**src/rtl/mgmt_regfile_pkg.sv**
```systemverilog
// rtl/mgmt_regfile_pkg.sv - register map, FSM encoding and helpers for mgmt_regfile
package mgmt_regfile_pkg;

    localparam logic [12:0] OFF_MSTATUS  = 13'h000;
    localparam logic [12:0] OFF_MVEC     = 13'h004;
    localparam logic [12:0] OFF_MEPC     = 13'h008;
    localparam logic [12:0] OFF_MCAUSE   = 13'h00C;
    localparam logic [12:0] OFF_MCYCLE   = 13'h010;
    localparam logic [12:0] OFF_MTIMECMP = 13'h014;
    localparam logic [12:0] OFF_MIP      = 13'h018;

    localparam int MSTATUS_MIE = 0;
    localparam int MSTATUS_TIE = 1;

    // MVEC is 512-byte aligned: low nine bits are hardwired to zero
    localparam logic [31:0] MVEC_MASK = 32'hFFFF_FE00;

    typedef enum logic [1:0] {
        ST_IDLE = 2'b00,
        ST_ACK  = 2'b01,
        ST_RESP = 2'b10
    } state_t;

    typedef enum logic [2:0] {
        SEL_MSTATUS,
        SEL_MVEC,
        SEL_MEPC,
        SEL_MCAUSE,
        SEL_MCYCLE,
        SEL_MTIMECMP,
        SEL_MIP,
        SEL_NONE
    } reg_sel_t;

    function automatic logic [31:0] half_merge(input logic [31:0] old_val,
                                               input logic [31:0] new_val,
                                               input logic [1:0]  wen);
        return {wen[1] ? new_val[31:16] : old_val[31:16],
                wen[0] ? new_val[15:0]  : old_val[15:0]};
    endfunction

    function automatic reg_sel_t reg_decode(input logic [10:0] widx);
        reg_sel_t sel;
        sel = SEL_NONE;
        if (widx == OFF_MSTATUS[12:2])  sel = SEL_MSTATUS;
        if (widx == OFF_MVEC[12:2])     sel = SEL_MVEC;
        if (widx == OFF_MEPC[12:2])     sel = SEL_MEPC;
        if (widx == OFF_MCAUSE[12:2])   sel = SEL_MCAUSE;
        if (widx == OFF_MCYCLE[12:2])   sel = SEL_MCYCLE;
        if (widx == OFF_MTIMECMP[12:2]) sel = SEL_MTIMECMP;
        if (widx == OFF_MIP[12:2])      sel = SEL_MIP;
        return sel;
    endfunction

endpackage

```
**src/rtl/mgmt_regfile_if.sv**
```systemverilog
// rtl/mgmt_regfile_if.sv - management bus request/response signals
interface mgmt_regfile_if;
    logic        mgmt_req;
    logic [31:0] mgmt_adr;
    logic        mgmt_rwn;
    logic [1:0]  mgmt_wen;
    logic [31:0] mgmt_txd;
    logic        mgmt_ack;
    logic        mgmt_rxe;
    logic [31:0] mgmt_rxd;

    modport master (output mgmt_req, mgmt_adr, mgmt_rwn, mgmt_wen, mgmt_txd,
                    input  mgmt_ack, mgmt_rxe, mgmt_rxd);
    modport slave  (input  mgmt_req, mgmt_adr, mgmt_rwn, mgmt_wen, mgmt_txd,
                    output mgmt_ack, mgmt_rxe, mgmt_rxd);
endinterface

```
**src/rtl/mgmt_timer.sv**
```systemverilog
// rtl/mgmt_timer.sv - free-running cycle counter, compare register and timer pending bit
module mgmt_timer
    import mgmt_regfile_pkg::*;
(
    input  logic        sys_clk,
    input  logic        sys_setn,
    input  logic        tie,
    input  logic [1:0]  cyc_wen,
    input  logic [1:0]  cmp_wen,
    input  logic        tip_clr,
    input  logic [31:0] wdata,
    output logic [31:0] mcycle,
    output logic [31:0] mtimecmp,
    output logic        tip
);

    always_ff @(posedge sys_clk or posedge sys_setn) begin
        if (sys_setn) begin
            mcycle   <= '0;
            mtimecmp <= '0;
            tip      <= 1'b0;
        end else begin
            // unwritten halves keep counting so a half write does not stall the counter
            mcycle   <= half_merge(mcycle + 32'd1, wdata, cyc_wen);
            mtimecmp <= half_merge(mtimecmp, wdata, cmp_wen);
            if (tie && (mcycle == mtimecmp))
                tip <= 1'b1;
            else if (tip_clr)
                tip <= 1'b0;
        end
    end

endmodule

```
**src/rtl/mgmt_regfile.sv**
```systemverilog
// rtl/mgmt_regfile.sv - machine-mode management register file on a req/ack bus
module mgmt_regfile
    import mgmt_regfile_pkg::*;
#(
    parameter logic [12:0] ADDR_BASE = 13'h000
) (
    input  logic           sys_clk,
    input  logic           sys_setn,
    mgmt_regfile_if.slave  mgmt,
    input  logic           trap,
    input  logic [31:0]    trap_epc,
    input  logic [5:0]     trap_code,
    output logic           mie,
    output logic [31:0]    mvec,
    output logic [31:0]    mepc,
    output logic           tmr_irq
);

    state_t      state_q, state_d;
    logic [12:0] adr_off;
    logic [10:0] widx_q;
    logic        rwn_q;
    logic [1:0]  wen_q;
    logic [31:0] txd_q;
    logic [31:0] rdata_q;
    logic [31:0] rd_mux;
    reg_sel_t    sel;
    logic        wr_en;
    logic        tie_q;
    logic        tip;
    logic [5:0]  mcause_q;
    logic [31:0] mcycle;
    logic [31:0] mtimecmp;
    logic        unused_adr;

    assign adr_off    = mgmt.mgmt_adr[12:0] - ADDR_BASE;
    assign unused_adr = ^{mgmt.mgmt_adr[31:13], adr_off[1:0]};
    assign sel        = reg_decode(widx_q);
    assign wr_en      = (state_q == ST_ACK) && !rwn_q;

    always_ff @(posedge sys_clk or posedge sys_setn) begin
        if (sys_setn) begin
            state_q <= ST_IDLE;
            widx_q  <= '0;
            rwn_q   <= 1'b0;
            wen_q   <= '0;
            txd_q   <= '0;
            rdata_q <= '0;
        end else begin
            state_q <= state_d;
            if ((state_q == ST_IDLE) && mgmt.mgmt_req) begin
                widx_q <= adr_off[12:2];
                rwn_q  <= mgmt.mgmt_rwn;
                wen_q  <= mgmt.mgmt_wen;
                txd_q  <= mgmt.mgmt_txd;
            end
            // holds read data only for the RESP cycle, zero otherwise
            rdata_q <= ((state_q == ST_ACK) && rwn_q) ? rd_mux : '0;
        end
    end

    always_comb begin
        state_d = state_q;
        case (state_q)
            ST_IDLE: if (mgmt.mgmt_req) state_d = ST_ACK;
            ST_ACK:  state_d = rwn_q ? ST_RESP : ST_IDLE;
            ST_RESP: state_d = ST_IDLE;
            default: state_d = ST_IDLE;
        endcase
    end

    assign mgmt.mgmt_ack = (state_q == ST_ACK);
    assign mgmt.mgmt_rxe = (state_q == ST_RESP);
    assign mgmt.mgmt_rxd = rdata_q;

    always_ff @(posedge sys_clk or posedge sys_setn) begin
        if (sys_setn) begin
            mie      <= 1'b0;
            tie_q    <= 1'b0;
            mvec     <= '0;
            mepc     <= '0;
            mcause_q <= '0;
        end else begin
            // a trap overrides any bus write to MSTATUS/MEPC in the same cycle
            if (trap) begin
                mie      <= 1'b0;
                mepc     <= trap_epc;
                mcause_q <= trap_code;
            end else begin
                if (wr_en && (sel == SEL_MSTATUS) && wen_q[0]) begin
                    mie   <= txd_q[MSTATUS_MIE];
                    tie_q <= txd_q[MSTATUS_TIE];
                end
                if (wr_en && (sel == SEL_MEPC))
                    mepc <= half_merge(mepc, txd_q, wen_q);
            end
            if (wr_en && (sel == SEL_MVEC))
                mvec <= half_merge(mvec, txd_q, wen_q) & MVEC_MASK;
        end
    end

    always_comb begin
        rd_mux = '0;
        case (sel)
            SEL_MSTATUS: begin
                rd_mux[MSTATUS_MIE] = mie;
                rd_mux[MSTATUS_TIE] = tie_q;
            end
            SEL_MVEC:     rd_mux = mvec;
            SEL_MEPC:     rd_mux = mepc;
            SEL_MCAUSE:   rd_mux[5:0] = mcause_q;
            SEL_MCYCLE:   rd_mux = mcycle;
            SEL_MTIMECMP: rd_mux = mtimecmp;
            SEL_MIP:      rd_mux[0] = tip;
            default:      rd_mux = '0;
        endcase
    end

    mgmt_timer u_timer (
        .sys_clk  (sys_clk),
        .sys_setn (sys_setn),
        .tie      (tie_q),
        .cyc_wen  ((wr_en && (sel == SEL_MCYCLE))   ? wen_q : 2'b00),
        .cmp_wen  ((wr_en && (sel == SEL_MTIMECMP)) ? wen_q : 2'b00),
        .tip_clr  (wr_en && (sel == SEL_MIP) && wen_q[0] && txd_q[0]),
        .wdata    (txd_q),
        .mcycle   (mcycle),
        .mtimecmp (mtimecmp),
        .tip      (tip)
    );

    assign tmr_irq = tip;

endmodule
```
**src/flat_wrapper.sv**
```systemverilog
// flat-port wrapper written by rule: the top's interface ports become plain ports
module mgmt_regfile_flat import mgmt_regfile_pkg::*;
#(
    parameter logic [12:0] ADDR_BASE = 13'h000
)
  (sys_clk, sys_setn, trap, trap_epc, trap_code, mie, mvec, mepc, tmr_irq, mgmt_mgmt_req, mgmt_mgmt_adr, mgmt_mgmt_rwn, mgmt_mgmt_wen, mgmt_mgmt_txd, mgmt_mgmt_ack, mgmt_mgmt_rxe, mgmt_mgmt_rxd);
  mgmt_regfile_if mgmt_i ();
  input  logic sys_clk;
  input  logic sys_setn;
  input  logic trap;
  input  logic [31:0] trap_epc;
  input  logic [5:0] trap_code;
  output logic mie;
  output logic [31:0] mvec;
  output logic [31:0] mepc;
  output logic tmr_irq;
  input wire logic [$bits(mgmt_i.mgmt_req)-1:0] mgmt_mgmt_req;
  input wire logic [$bits(mgmt_i.mgmt_adr)-1:0] mgmt_mgmt_adr;
  input wire logic [$bits(mgmt_i.mgmt_rwn)-1:0] mgmt_mgmt_rwn;
  input wire logic [$bits(mgmt_i.mgmt_wen)-1:0] mgmt_mgmt_wen;
  input wire logic [$bits(mgmt_i.mgmt_txd)-1:0] mgmt_mgmt_txd;
  output wire logic [$bits(mgmt_i.mgmt_ack)-1:0] mgmt_mgmt_ack;
  output wire logic [$bits(mgmt_i.mgmt_rxe)-1:0] mgmt_mgmt_rxe;
  output wire logic [$bits(mgmt_i.mgmt_rxd)-1:0] mgmt_mgmt_rxd;
  assign mgmt_i.mgmt_req = mgmt_mgmt_req;
  assign mgmt_i.mgmt_adr = mgmt_mgmt_adr;
  assign mgmt_i.mgmt_rwn = mgmt_mgmt_rwn;
  assign mgmt_i.mgmt_wen = mgmt_mgmt_wen;
  assign mgmt_i.mgmt_txd = mgmt_mgmt_txd;
  assign mgmt_mgmt_ack = mgmt_i.mgmt_ack;
  assign mgmt_mgmt_rxe = mgmt_i.mgmt_rxe;
  assign mgmt_mgmt_rxd = mgmt_i.mgmt_rxd;
  mgmt_regfile #(.ADDR_BASE(ADDR_BASE)) u_core (.sys_clk(sys_clk), .sys_setn(sys_setn), .mgmt(mgmt_i), .trap(trap), .trap_epc(trap_epc), .trap_code(trap_code), .mie(mie), .mvec(mvec), .mepc(mepc), .tmr_irq(tmr_irq));
endmodule
```
**config.mk**
```make
export PLATFORM = asap7
export DESIGN_NAME = mgmt_regfile_flat
export DESIGN_NICKNAME = d
export VERILOG_FILES = /design/src/rtl/mgmt_regfile_pkg.sv /design/src/rtl/mgmt_regfile_if.sv /design/src/rtl/mgmt_timer.sv /design/src/rtl/mgmt_regfile.sv /design/src/flat_wrapper.sv
export SDC_FILE = /design/constraint.sdc
export NUM_CORES = 1
export LEC_CHECK = 0
export BUFFER_PORTS_ARGS = -buffer_cell BUFx2_ASAP7_75t_R
export CORE_ASPECT_RATIO = 2
export CORE_MARGIN = 1
export CORE_UTILIZATION = 57
export CORNER = TC
export DETAILED_ROUTE_END_ITERATION = 12
export PLACE_DENSITY = 0.82
export SLEW_MARGIN = 20
export SYNTH_ARGS = -nofsm -noshare
export SYNTH_HDL_FRONTEND = slang
export SYNTH_SLANG_ARGS = --single-unit
```
**constraint.sdc**
```tcl
# times in ps, capacitances in fF
create_clock -name sys_clk -period 1500 [get_ports sys_clk]
set_clock_uncertainty 15 [all_clocks]
set_input_delay 300 -clock sys_clk [delete_from_list [all_inputs] [get_ports sys_clk]]
set_output_delay 300 -clock sys_clk [all_outputs]
set_load 2 [all_outputs]
```
==> results of run 1 <==
[state kept, by name, summed over array words and instances (netlist names)]
name,flops
u_core.wen_q,2
u_core.rwn_q,1
u_core.u_timer.tip,1
u_core.u_timer.mtimecmp,32
u_core.mgmt.mgmt_rxd,32
u_core.mvec,23
u_core.txd_q,32
u_core.tie_q,1
u_core.mepc,32
u_core.u_timer.mcycle,32
u_core.state_q,2
u_core.mcause_q,6
u_core.mie,1
u_core.widx_q,11
[layer usage]
metal | up-vias | wire length, µm
M1 | 4010 | -
M2 | 6194 | 1060
M3 | 803 | 2010
M4 | 107 | 338
M5 | 0 | 122
M6 | 0 | 0
M7 | - | 0
[worst paths after layout]
| kind | from | to |
|---|---|---|
| min in group asynchronous | sys_setn | u_core.mgmt.mgmt_rxd[18]$_DFF_PP0_ |
| min reg2reg | u_core.u_timer.tip$_DFFE_PP0P_ | u_core.u_timer.tip$_DFFE_PP0P_ |
| max in group asynchronous | sys_setn | u_core.mvec[15]$_DFFE_PP0P_ |
| min | u_core.u_timer.tip$_DFFE_PP0P_ | u_core.u_timer.tip$_DFFE_PP0P_ |
| max reg2reg | u_core.widx_q[2]$_DFFE_PP0P_ | u_core.mepc[29]$_DFFE_PP0P_ |
| max | mgmt_mgmt_req | u_core.txd_q[10]$_DFFE_PP0P_ |
[through the flow]
step / instance area, µm² / hold WS (ps) / util (%)
after detailed placement: 181 / 46.6 / 66.4
after floorplan: 168 / 43.0 / -
after CTS: 185 / 46.1 / 68.2
after global placement: 181 / 45.5 / 66.4
after global routing: 187 / 50.2 / 68.7
final: 187 / 45.7 / 68.7
[cell usage in the layout (no fill, tap or decap), types with 10 or more instances in the layout]
cell,count
OR2x2,23
OA21x2,118
XOR2x2,27
INVx1,135
DFFASRHQNx1,208
TIEHIx1,208
AOI211x1,34
BUFx16f,12
AOI21x1,20
NOR2x1,32
NAND2x1,83
OR4x1,18
OAI21x1,10
AND3x1,44
BUFx2,179
AND2x2,24
OR3x1,24
AO32x1,23
AO21x1,62
OAI22x1,37
[cell families after synthesis]
group                  Yosys count  share of synthesized area [%]
flip-flops                     208                           49.8
AO/OA/AOI/OAI                  327                           24.3
other                            2                         0.0553
buffers and inverters          215                           7.44
XOR/XNOR                        34                           3.46
AND/OR/NAND/NOR                262                           14.9
[where the power goes]
group / leakage (nW) / switching, W / internal (W) / total, W
combinational: 94.8 / 0.0000371 / 0.0000320 / 0.0000692
clock: 6.98 / 0.0000568 / 0.0000613 / 0.000118
sequential: 33.1 / 0.0000256 / 0.000136 / 0.000162
[critical path, cell delays in order]
cell     delay (ps)
BUFx2            16
NAND3x1          99
BUFx3            92
OR2x2            48
OA21x2           22
[cell type report]
type	instances	area, µm²
fillers	1387	85.3
flip-flops and latches	208	78.8
multi-input cells	623	67.5
repair buffers	191	15.2
tie cells	217	9.49
inverters	136	5.99
well taps	172	5.02
clock buffers	17	4.33
clock inverters	2	0.452
==> flow_summary.yaml, run 1 <==
floorplanning:
  die_y_um: 25.6
  initial_core_util_pct: 58.2
  fp.coreArea_um2: 272
  rows: 86
  ioPinCount: 209
  dieArea_um2: 352
  die-width_um: 13.8
power_and_ir_drop:
  ir_worst_vdd_mv: 0.950
  p_leak_nw: 135
  power_w: 0.000349
  powerDensity_nw_per_um2: 1870
detailed_routing:
  drc_errors: 0
  vias: 11100
  ant_nets: 0
  firstDrtPassIters: 4
  wl_per_cell_um: 2.26
  routed_wl_um: 3540
  via_per_inst: 7.10
  first_iter_violations: 293
synth:
  syn_area_per_cell_um2: 0.151
  yosysMostFrequentCell: "DFFASRHQNx1"
  syn_inst: 1048
  synth_top_area_cell: "DFFASRHQNx1"
  netlist_top_cells_count: "DFFASRHQNx1 (208), INVx1 (136), OA21x2 (118)"
  yosys-top-cells-area: "DFFASRHQNx1 (50%), OA21x2 (7.6%), NAND2x1 (4.6%)"
  ys_warn_count: 1
  yosysSeqAreaShare_pct: 49.8
  synth_top_area_share_pct: 49.8
  syn_area_um2: 158
  synth-seq-cells: 208
  synth.distinct_cells: 36
  synth-main-ff-cell: "DFFASRHQNx1"
  ys_async_sr_fraction_pct: 100
placement:
  dp_slack_ps: 849
  io_buffers: 178
  dp_hpwl_um: 2600
  placedCellCount: 1542
  gp_congestion: 0.576
global_routing:
  grt_pass1_wl_um: 5450
  gr-max-usage-layer: "M3"
  grt_max_degree: 144
  gr-total-overflow: 0
  grt_usage_pct: 12.0
  grt_pass1_vias: 10400
  grt.m4_usage_pct: 2.65
  grt_util_m2_pct: 23.4
  m3_usage_pct: 28.9
setup_path:
  cp-end-kind: "register"
  worst-endpoint-required_ps: 1545
  path_class: "in2reg"
  cp-start-kind: "input pin"
  r2r_slack_ps: 976
  cp.arrival_ps: 624
  critical_path.max_fanout: 56
  worstRegToRegCells: 6
cts:
  post_cts_resize_count: 0
  clock_path_buffers: 3
  clock-root-buffer: "BUFx8"
  cts-htree-levels: 1
  hold_buffers: 0
  clock_latency_ps: 81
  clk_pin_slew_ps: 18
  numCtsBuffers: 12
  cts_setup_buffers: 0
  cts_tree: "built"
  clock-sinks: 208
sta:
  rsz0062_at_grt: "no"
  min_period_ps: 579
  fmax_mhz: 1730
  period_share_pct: 38.6
  worst_pin_slew_ps: 227
  worst_slack_ps: 921
  tns_ps: 0
  setup_viol: 0
  drv_slew: 0
  final_hold_viol_count: 0
  maxSlewHeadroom_pct: 29.0
cells_and_area:
  n_antenna_cell: 0
  drive_above_1_share_pct: 30.3
  design.final.nets: 1498
  layoutNonFillerInstCount: 1566
  area_delta_synth_final_pct: 18.1
job:
  maxCapViolations: 0
run_status:
  status: "complete, no violations"
min_path:
  holdPathStages: 1
  hold_class: "reg2reg"
No activity file was read; power rests on OpenSTA's default activity.
==> inputs of run 2 (changes only) <==
- clock period: 1500 -> 545 ps (I/O delays scaled with it)
==> flow_summary.yaml, run 2 (same netlist as run 1, synthesis figures left out) <==
run_status:
  status: "complete, no violations"
sta:
  fmax_mhz: 2400
  setup_viol: 0
  min_period_ps: 418
  maxSlewHeadroom_pct: 19.1
  worst_pin_slew_ps: 259
  final_hold_viol_count: 0
  rsz0062_at_grt: "no"
  drv_slew: 0
  tns_ps: 0
  period_share_pct: 76.6
setup_path:
  path_class: "reg2reg"
  critical_path.max_fanout: 8
  slowest_stage: "DFFASRHQNx1"
  cp-start-kind: "register"
  worst-endpoint-required_ps: 591
  critical_path.cell_chain: "OR5x1, OR4x2, OR3x2, OR4x1, OAI21x1, AO31x2"
  cp-end-kind: "register"
  cpPeakStageDelay_ps: 88
  cp.arrival_ps: 464
floorplanning:
  die_y_um: 25.6
  dieArea_um2: 352
  fp.coreArea_um2: 272
  rows: 86
  ioPinCount: 209
  die-width_um: 13.8
  initial_core_util_pct: 58.2
cts:
  numCtsBuffers: 11
  clock_latency_ps: 79
  cts-htree-levels: 1
  post_cts_resize_count: 0
  clock-root-buffer: "BUFx8"
  clk_pin_slew_ps: 22
  clock_path_buffers: 3
  cts_setup_buffers: 0
  cts_tree: "built"
  clock-sinks: 208
  hold_buffers: 0
global_routing:
  gr-total-overflow: 0
  grt_max_degree: 107
  grt_usage_pct: 11.9
  grt_pass1_wl_um: 5430
  grt_pass1_vias: 10300
power_and_ir_drop:
  ir_worst_vdd_mv: 2.31
  p_leak_nw: 132
  powerDensity_nw_per_um2: 4990
detailed_routing:
  ant_nets: 0
  wl_per_cell_um: 2.23
  routed_wl_um: 3490
  drc_errors: 0
  firstDrtPassIters: 4
  first_iter_violations: 220
  via_per_inst: 7.10
  vias: 11100
cells_and_area:
  design.final.nets: 1496
  fin_area_um2: 185
  area_delta_synth_final_pct: 17.1
  n_antenna_cell: 0
  final_cell_mix: "DFFASRHQNx1 (208), TIEHIx1 (208), BUFx2 (179)"
  drive_above_1_share_pct: 30.2
job:
  maxCapViolations: 0
placement:
  dp_hpwl_um: 2630
  gp_congestion: 0.581
  dpl_cell_area_um2: 181
  io_buffers: 178
min_path:
  hold_class: "in2async"
-- run 2: metrics by stage --
stage          utilization, %  hold slack [ps]  instances  total power, W  worst slack (ps)
2_1_floorplan               -             43.0       1263        0.000600               144
3_3_place_gp             66.5             46.4       1544        0.000638               139
3_5_place_dp             66.6             46.8       1546        0.000641               136
4_1_cts                  68.1             15.2       1563        0.000924               128
5_1_grt                  68.1             12.4       1563        0.000950               120
6_report                 68.1             16.9       1563        0.000924               127
-- run 2: critical path, delay by kind of cell, from the launching register on --
kind | cells | cell delay, ps
and+or+nand+nor | 4 | 247
AOI/OAI and AO/OA | 2 | 46
DFF | 1 | 88
-- run 2: final timing paths --
path	from	to	slack, ps	cells past startpoint
worst max-delay path	u_core.u_timer.mcycle[0]$_DFF_PP0_	u_core.u_timer.mcycle[30]$_DFF_PP0_	127	6
worst min-delay path	sys_setn	u_core.mvec[18]$_DFFE_PP0P_	17	2
worst max register to register	u_core.u_timer.mcycle[0]$_DFF_PP0_	u_core.u_timer.mcycle[30]$_DFF_PP0_	127	6
worst min register to register	u_core.u_timer.tip$_DFFE_PP0P_	u_core.u_timer.tip$_DFFE_PP0P_	46	1
max in group asynchronous	sys_setn	u_core.widx_q[5]$_DFFE_PP0P_	373	3
min in group sys_clk	trap_epc[12]	u_core.mepc[12]$_DFFE_PP0P_	31	2
-- run 2: power by group --
| group | total, W | switching (W) | internal, W | leakage (nW) |
|---|---|---|---|---|
| Sequential | 0.000447 | 0.0000718 | 0.000375 | 33.1 |
| Clock | 0.000290 | 0.000151 | 0.000139 | 5.77 |
| Combinational | 0.000187 | 0.000102 | 0.0000856 | 93.6 |
| Total | 0.000924 | 0.000324 | 0.000600 | 132 |
-- run 2: metal layers --
metal  up-vias  track usage [%]  wire, µm
M3         701             28.8      2010
M1        4005                -         -
M2        6289             23.5      1070
M5           0             2.40       105
M7           -                0         0
M6           0                0         0
M4         106             2.51       304
-- run 2: final cells by class --
type	count	area, µm²
Fill cell	1446	86.8
Sequential cell	208	78.8
Multi-Input combinational cell	623	67.5
Timing Repair Buffer	190	14.4
Tie cell	217	9.49
Inverter	136	6.01
Tap cell	172	5.02
Clock buffer	14	3.54
Clock inverter	3	0.496
==> inputs of run 3 (changes only) <==
- CORE_UTILIZATION: 57 -> 52
- PLACE_DENSITY: 0.82 -> 0.79
- clock period: 545 -> 370 ps (I/O delays scaled with it)
==> flow_summary.yaml, run 3 (same netlist as run 1, synthesis figures left out) <==
run_status:
  status: "complete, no violations"
global_routing:
  grt_pass1_vias: 11100
  grt_usage_pct: 11.8
  gr-total-overflow: 0
  grt_max_degree: 79
  grt_pass1_wl_um: 5780
sta:
  setup_viol: 0
  worst_pin_slew_ps: 194
  final_hold_viol_count: 0
  fin_hold_ws_ps: 3.67
  min_period_ps: 364
  tns_ps: 0
  drv_slew: 0
  period_share_pct: 98.3
  fmax_mhz: 2750
  maxSlewHeadroom_pct: 39.3
  rsz0062_at_grt: "no"
  worst_slack_ps: 6.43
setup_path:
  critical_path.max_fanout: 7
  startpoint: "u_core.u_timer.mcycle[0]$_DFF_PP0_"
  slowest_stage: "DFFASRHQNx1"
  cpPeakStageDelay_ps: 62
  critical_path.cell_chain: "OR5x1, OR4x2, OR3x2, OR5x1, OAI21x1, AO31x2"
  r2r_slack_ps: 6
  cp-start-kind: "register"
  crit_path_frequent_cell: "OR5x1"
  cp.arrival_ps: 411
  worstRegToRegCells: 6
  cp-end-kind: "register"
  crit_end: "u_core.u_timer.mcycle[28]$_DFF_PP0_"
  path_class: "reg2reg"
  r2r_end: "u_core.u_timer.mcycle[28]$_DFF_PP0_"
  worst-endpoint-required_ps: 417
  worst_r2r_startpoint: "u_core.u_timer.mcycle[0]$_DFF_PP0_"
cells_and_area:
  mostFrequentLayoutCell: "BUFx2"
  area_delta_synth_final_pct: 23.5
  n_antenna_cell: 0
  final_cell_mix: "BUFx2 (248), DFFASRHQNx1 (208), TIEHIx1 (208)"
  design.final.nets: 1609
  drive_above_1_share_pct: 35.5
detailed_routing:
  route.m3.wl_um: 2000
  wl_m2_um: 1160
  drc_errors: 0
  via_per_inst: 7.04
  first_iter_violations: 294
  wl_per_cell_um: 2.22
  wl_m4_um: 442
  firstDrtPassIters: 4
  ant_nets: 0
  routed_wl_um: 3740
  vias: 11900
power_and_ir_drop:
  combPwrFrac_pct: 21.5
  p_leak_nw: 147
  netSwitchingPower_w: 0.000502
  sw_frac_of_total_pct: 34.8
  powerDensity_nw_per_um2: 7370
  ir_worst_vdd_mv: 3.24
  pwr-share-seq_pct: 45.1
  clockPowerShare_pct: 33.4
  internal-power_w: 0.000938
cts:
  cts_setup_buffers: 0
  cts_tree: "built"
  clk_pin_slew_ps: 18
  clock-sinks: 208
  clock-root-buffer: "BUFx8"
  numCtsBuffers: 12
  cts-htree-levels: 1
  clock_path_buffers: 3
  clock_latency_ps: 83
placement:
  dp_hpwl_um: 2770
  io_buffers: 178
  dp_slack_ps: 11.6
  gp_congestion: 0.597
floorplanning:
  dieArea_um2: 382
  fp.coreArea_um2: 301
  die_y_um: 26.7
  rows: 91
  ioPinCount: 209
  die-width_um: 14.3
  initial_core_util_pct: 52.5
job:
  maxCapViolations: 0
min_path:
  hold_class: "in2reg"
-- run 3: area by class of cell --
class                   instances  area, µm²
inverters                     136       6.01
well taps                     182       5.31
clock inverters                 4      0.671
repair buffers                302       23.4
flip-flops and latches        208       78.8
multi-input cells             623       67.5
clock buffers                  15       4.11
fillers                      1515        106
tie cells                     217       9.49
-- run 3: what timing repair did --
action | CTS | global route
hold buffers | 57 | 13
endpoints found under the setup margin | 0 | 0
endpoints found under the hold margin | 57 | 18
resized for setup | 0 | 0
-- run 3: per-stage QoR --
| step | power, W | instances | cell area [µm²] | utilization [%] |
|---|---|---|---|---|
| 2_1_floorplan | 0.000883 | 1263 | 168 | - |
| 3_3_place_gp | 0.000949 | 1598 | 186 | 61.6 |
| 3_5_place_dp | 0.000956 | 1598 | 186 | 61.6 |
| 4_1_cts | 0.00144 | 1674 | 194 | 64.6 |
| 5_1_grt | 0.00148 | 1687 | 195 | 64.9 |
| 6_report | 0.00144 | 1687 | 195 | 64.9 |
-- run 3: worst max-delay path, delay by kind of cell (launching register included) --
family | cells | cell delay, ps
simple gates | 4 | 222
flops | 1 | 62
compound gates | 2 | 43
-- run 3: power by group through the flow --
| stage | registers [W] | clock network (W) | logic [W] |
|---|---|---|---|
| 6_report | 0.000650 | 0.000481 | 0.000309 |
| 5_1_grt | 0.000654 | 0.000499 | 0.000325 |
| 4_1_cts | 0.000651 | 0.000480 | 0.000306 |
| 3_5_place_dp | 0.000662 | 0 | 0.000294 |
| 3_3_place_gp | 0.000660 | 0 | 0.000290 |
| 2_1_floorplan | 0.000640 | 0 | 0.000244 |
-- run 3: worst min-delay path by stage --
| stage | startpoint | endpoint | slack (ps) | cells after the start |
|---|---|---|---|---|
| finish | mgmt_mgmt_txd[5] | u_core.txd_q[5]$_DFFE_PP0P_ | 4 | 2 |
| floorplan | u_core.u_timer.tip$_DFFE_PP0P_ | u_core.u_timer.tip$_DFFE_PP0P_ | 43 | 1 |
| detailed placement | u_core.u_timer.tip$_DFFE_PP0P_ | u_core.u_timer.tip$_DFFE_PP0P_ | 46 | 1 |
| global route | mgmt_mgmt_txd[5] | u_core.txd_q[5]$_DFFE_PP0P_ | 2 | 2 |
| CTS | trap_code[1] | u_core.mcause_q[1]$_DFFE_PP0P_ | 0.02 | 2 |
| global placement | u_core.u_timer.tip$_DFFE_PP0P_ | u_core.u_timer.tip$_DFFE_PP0P_ | 46 | 1 |
-- run 3: per-layer routing --
layer  share of wire, %  GRT usage [%]
M7                 0.29          0.338
M6                0.080              0
M5                  3.4           2.99
M4                   12           2.27
M3                   53           25.8
M2                   31           26.0
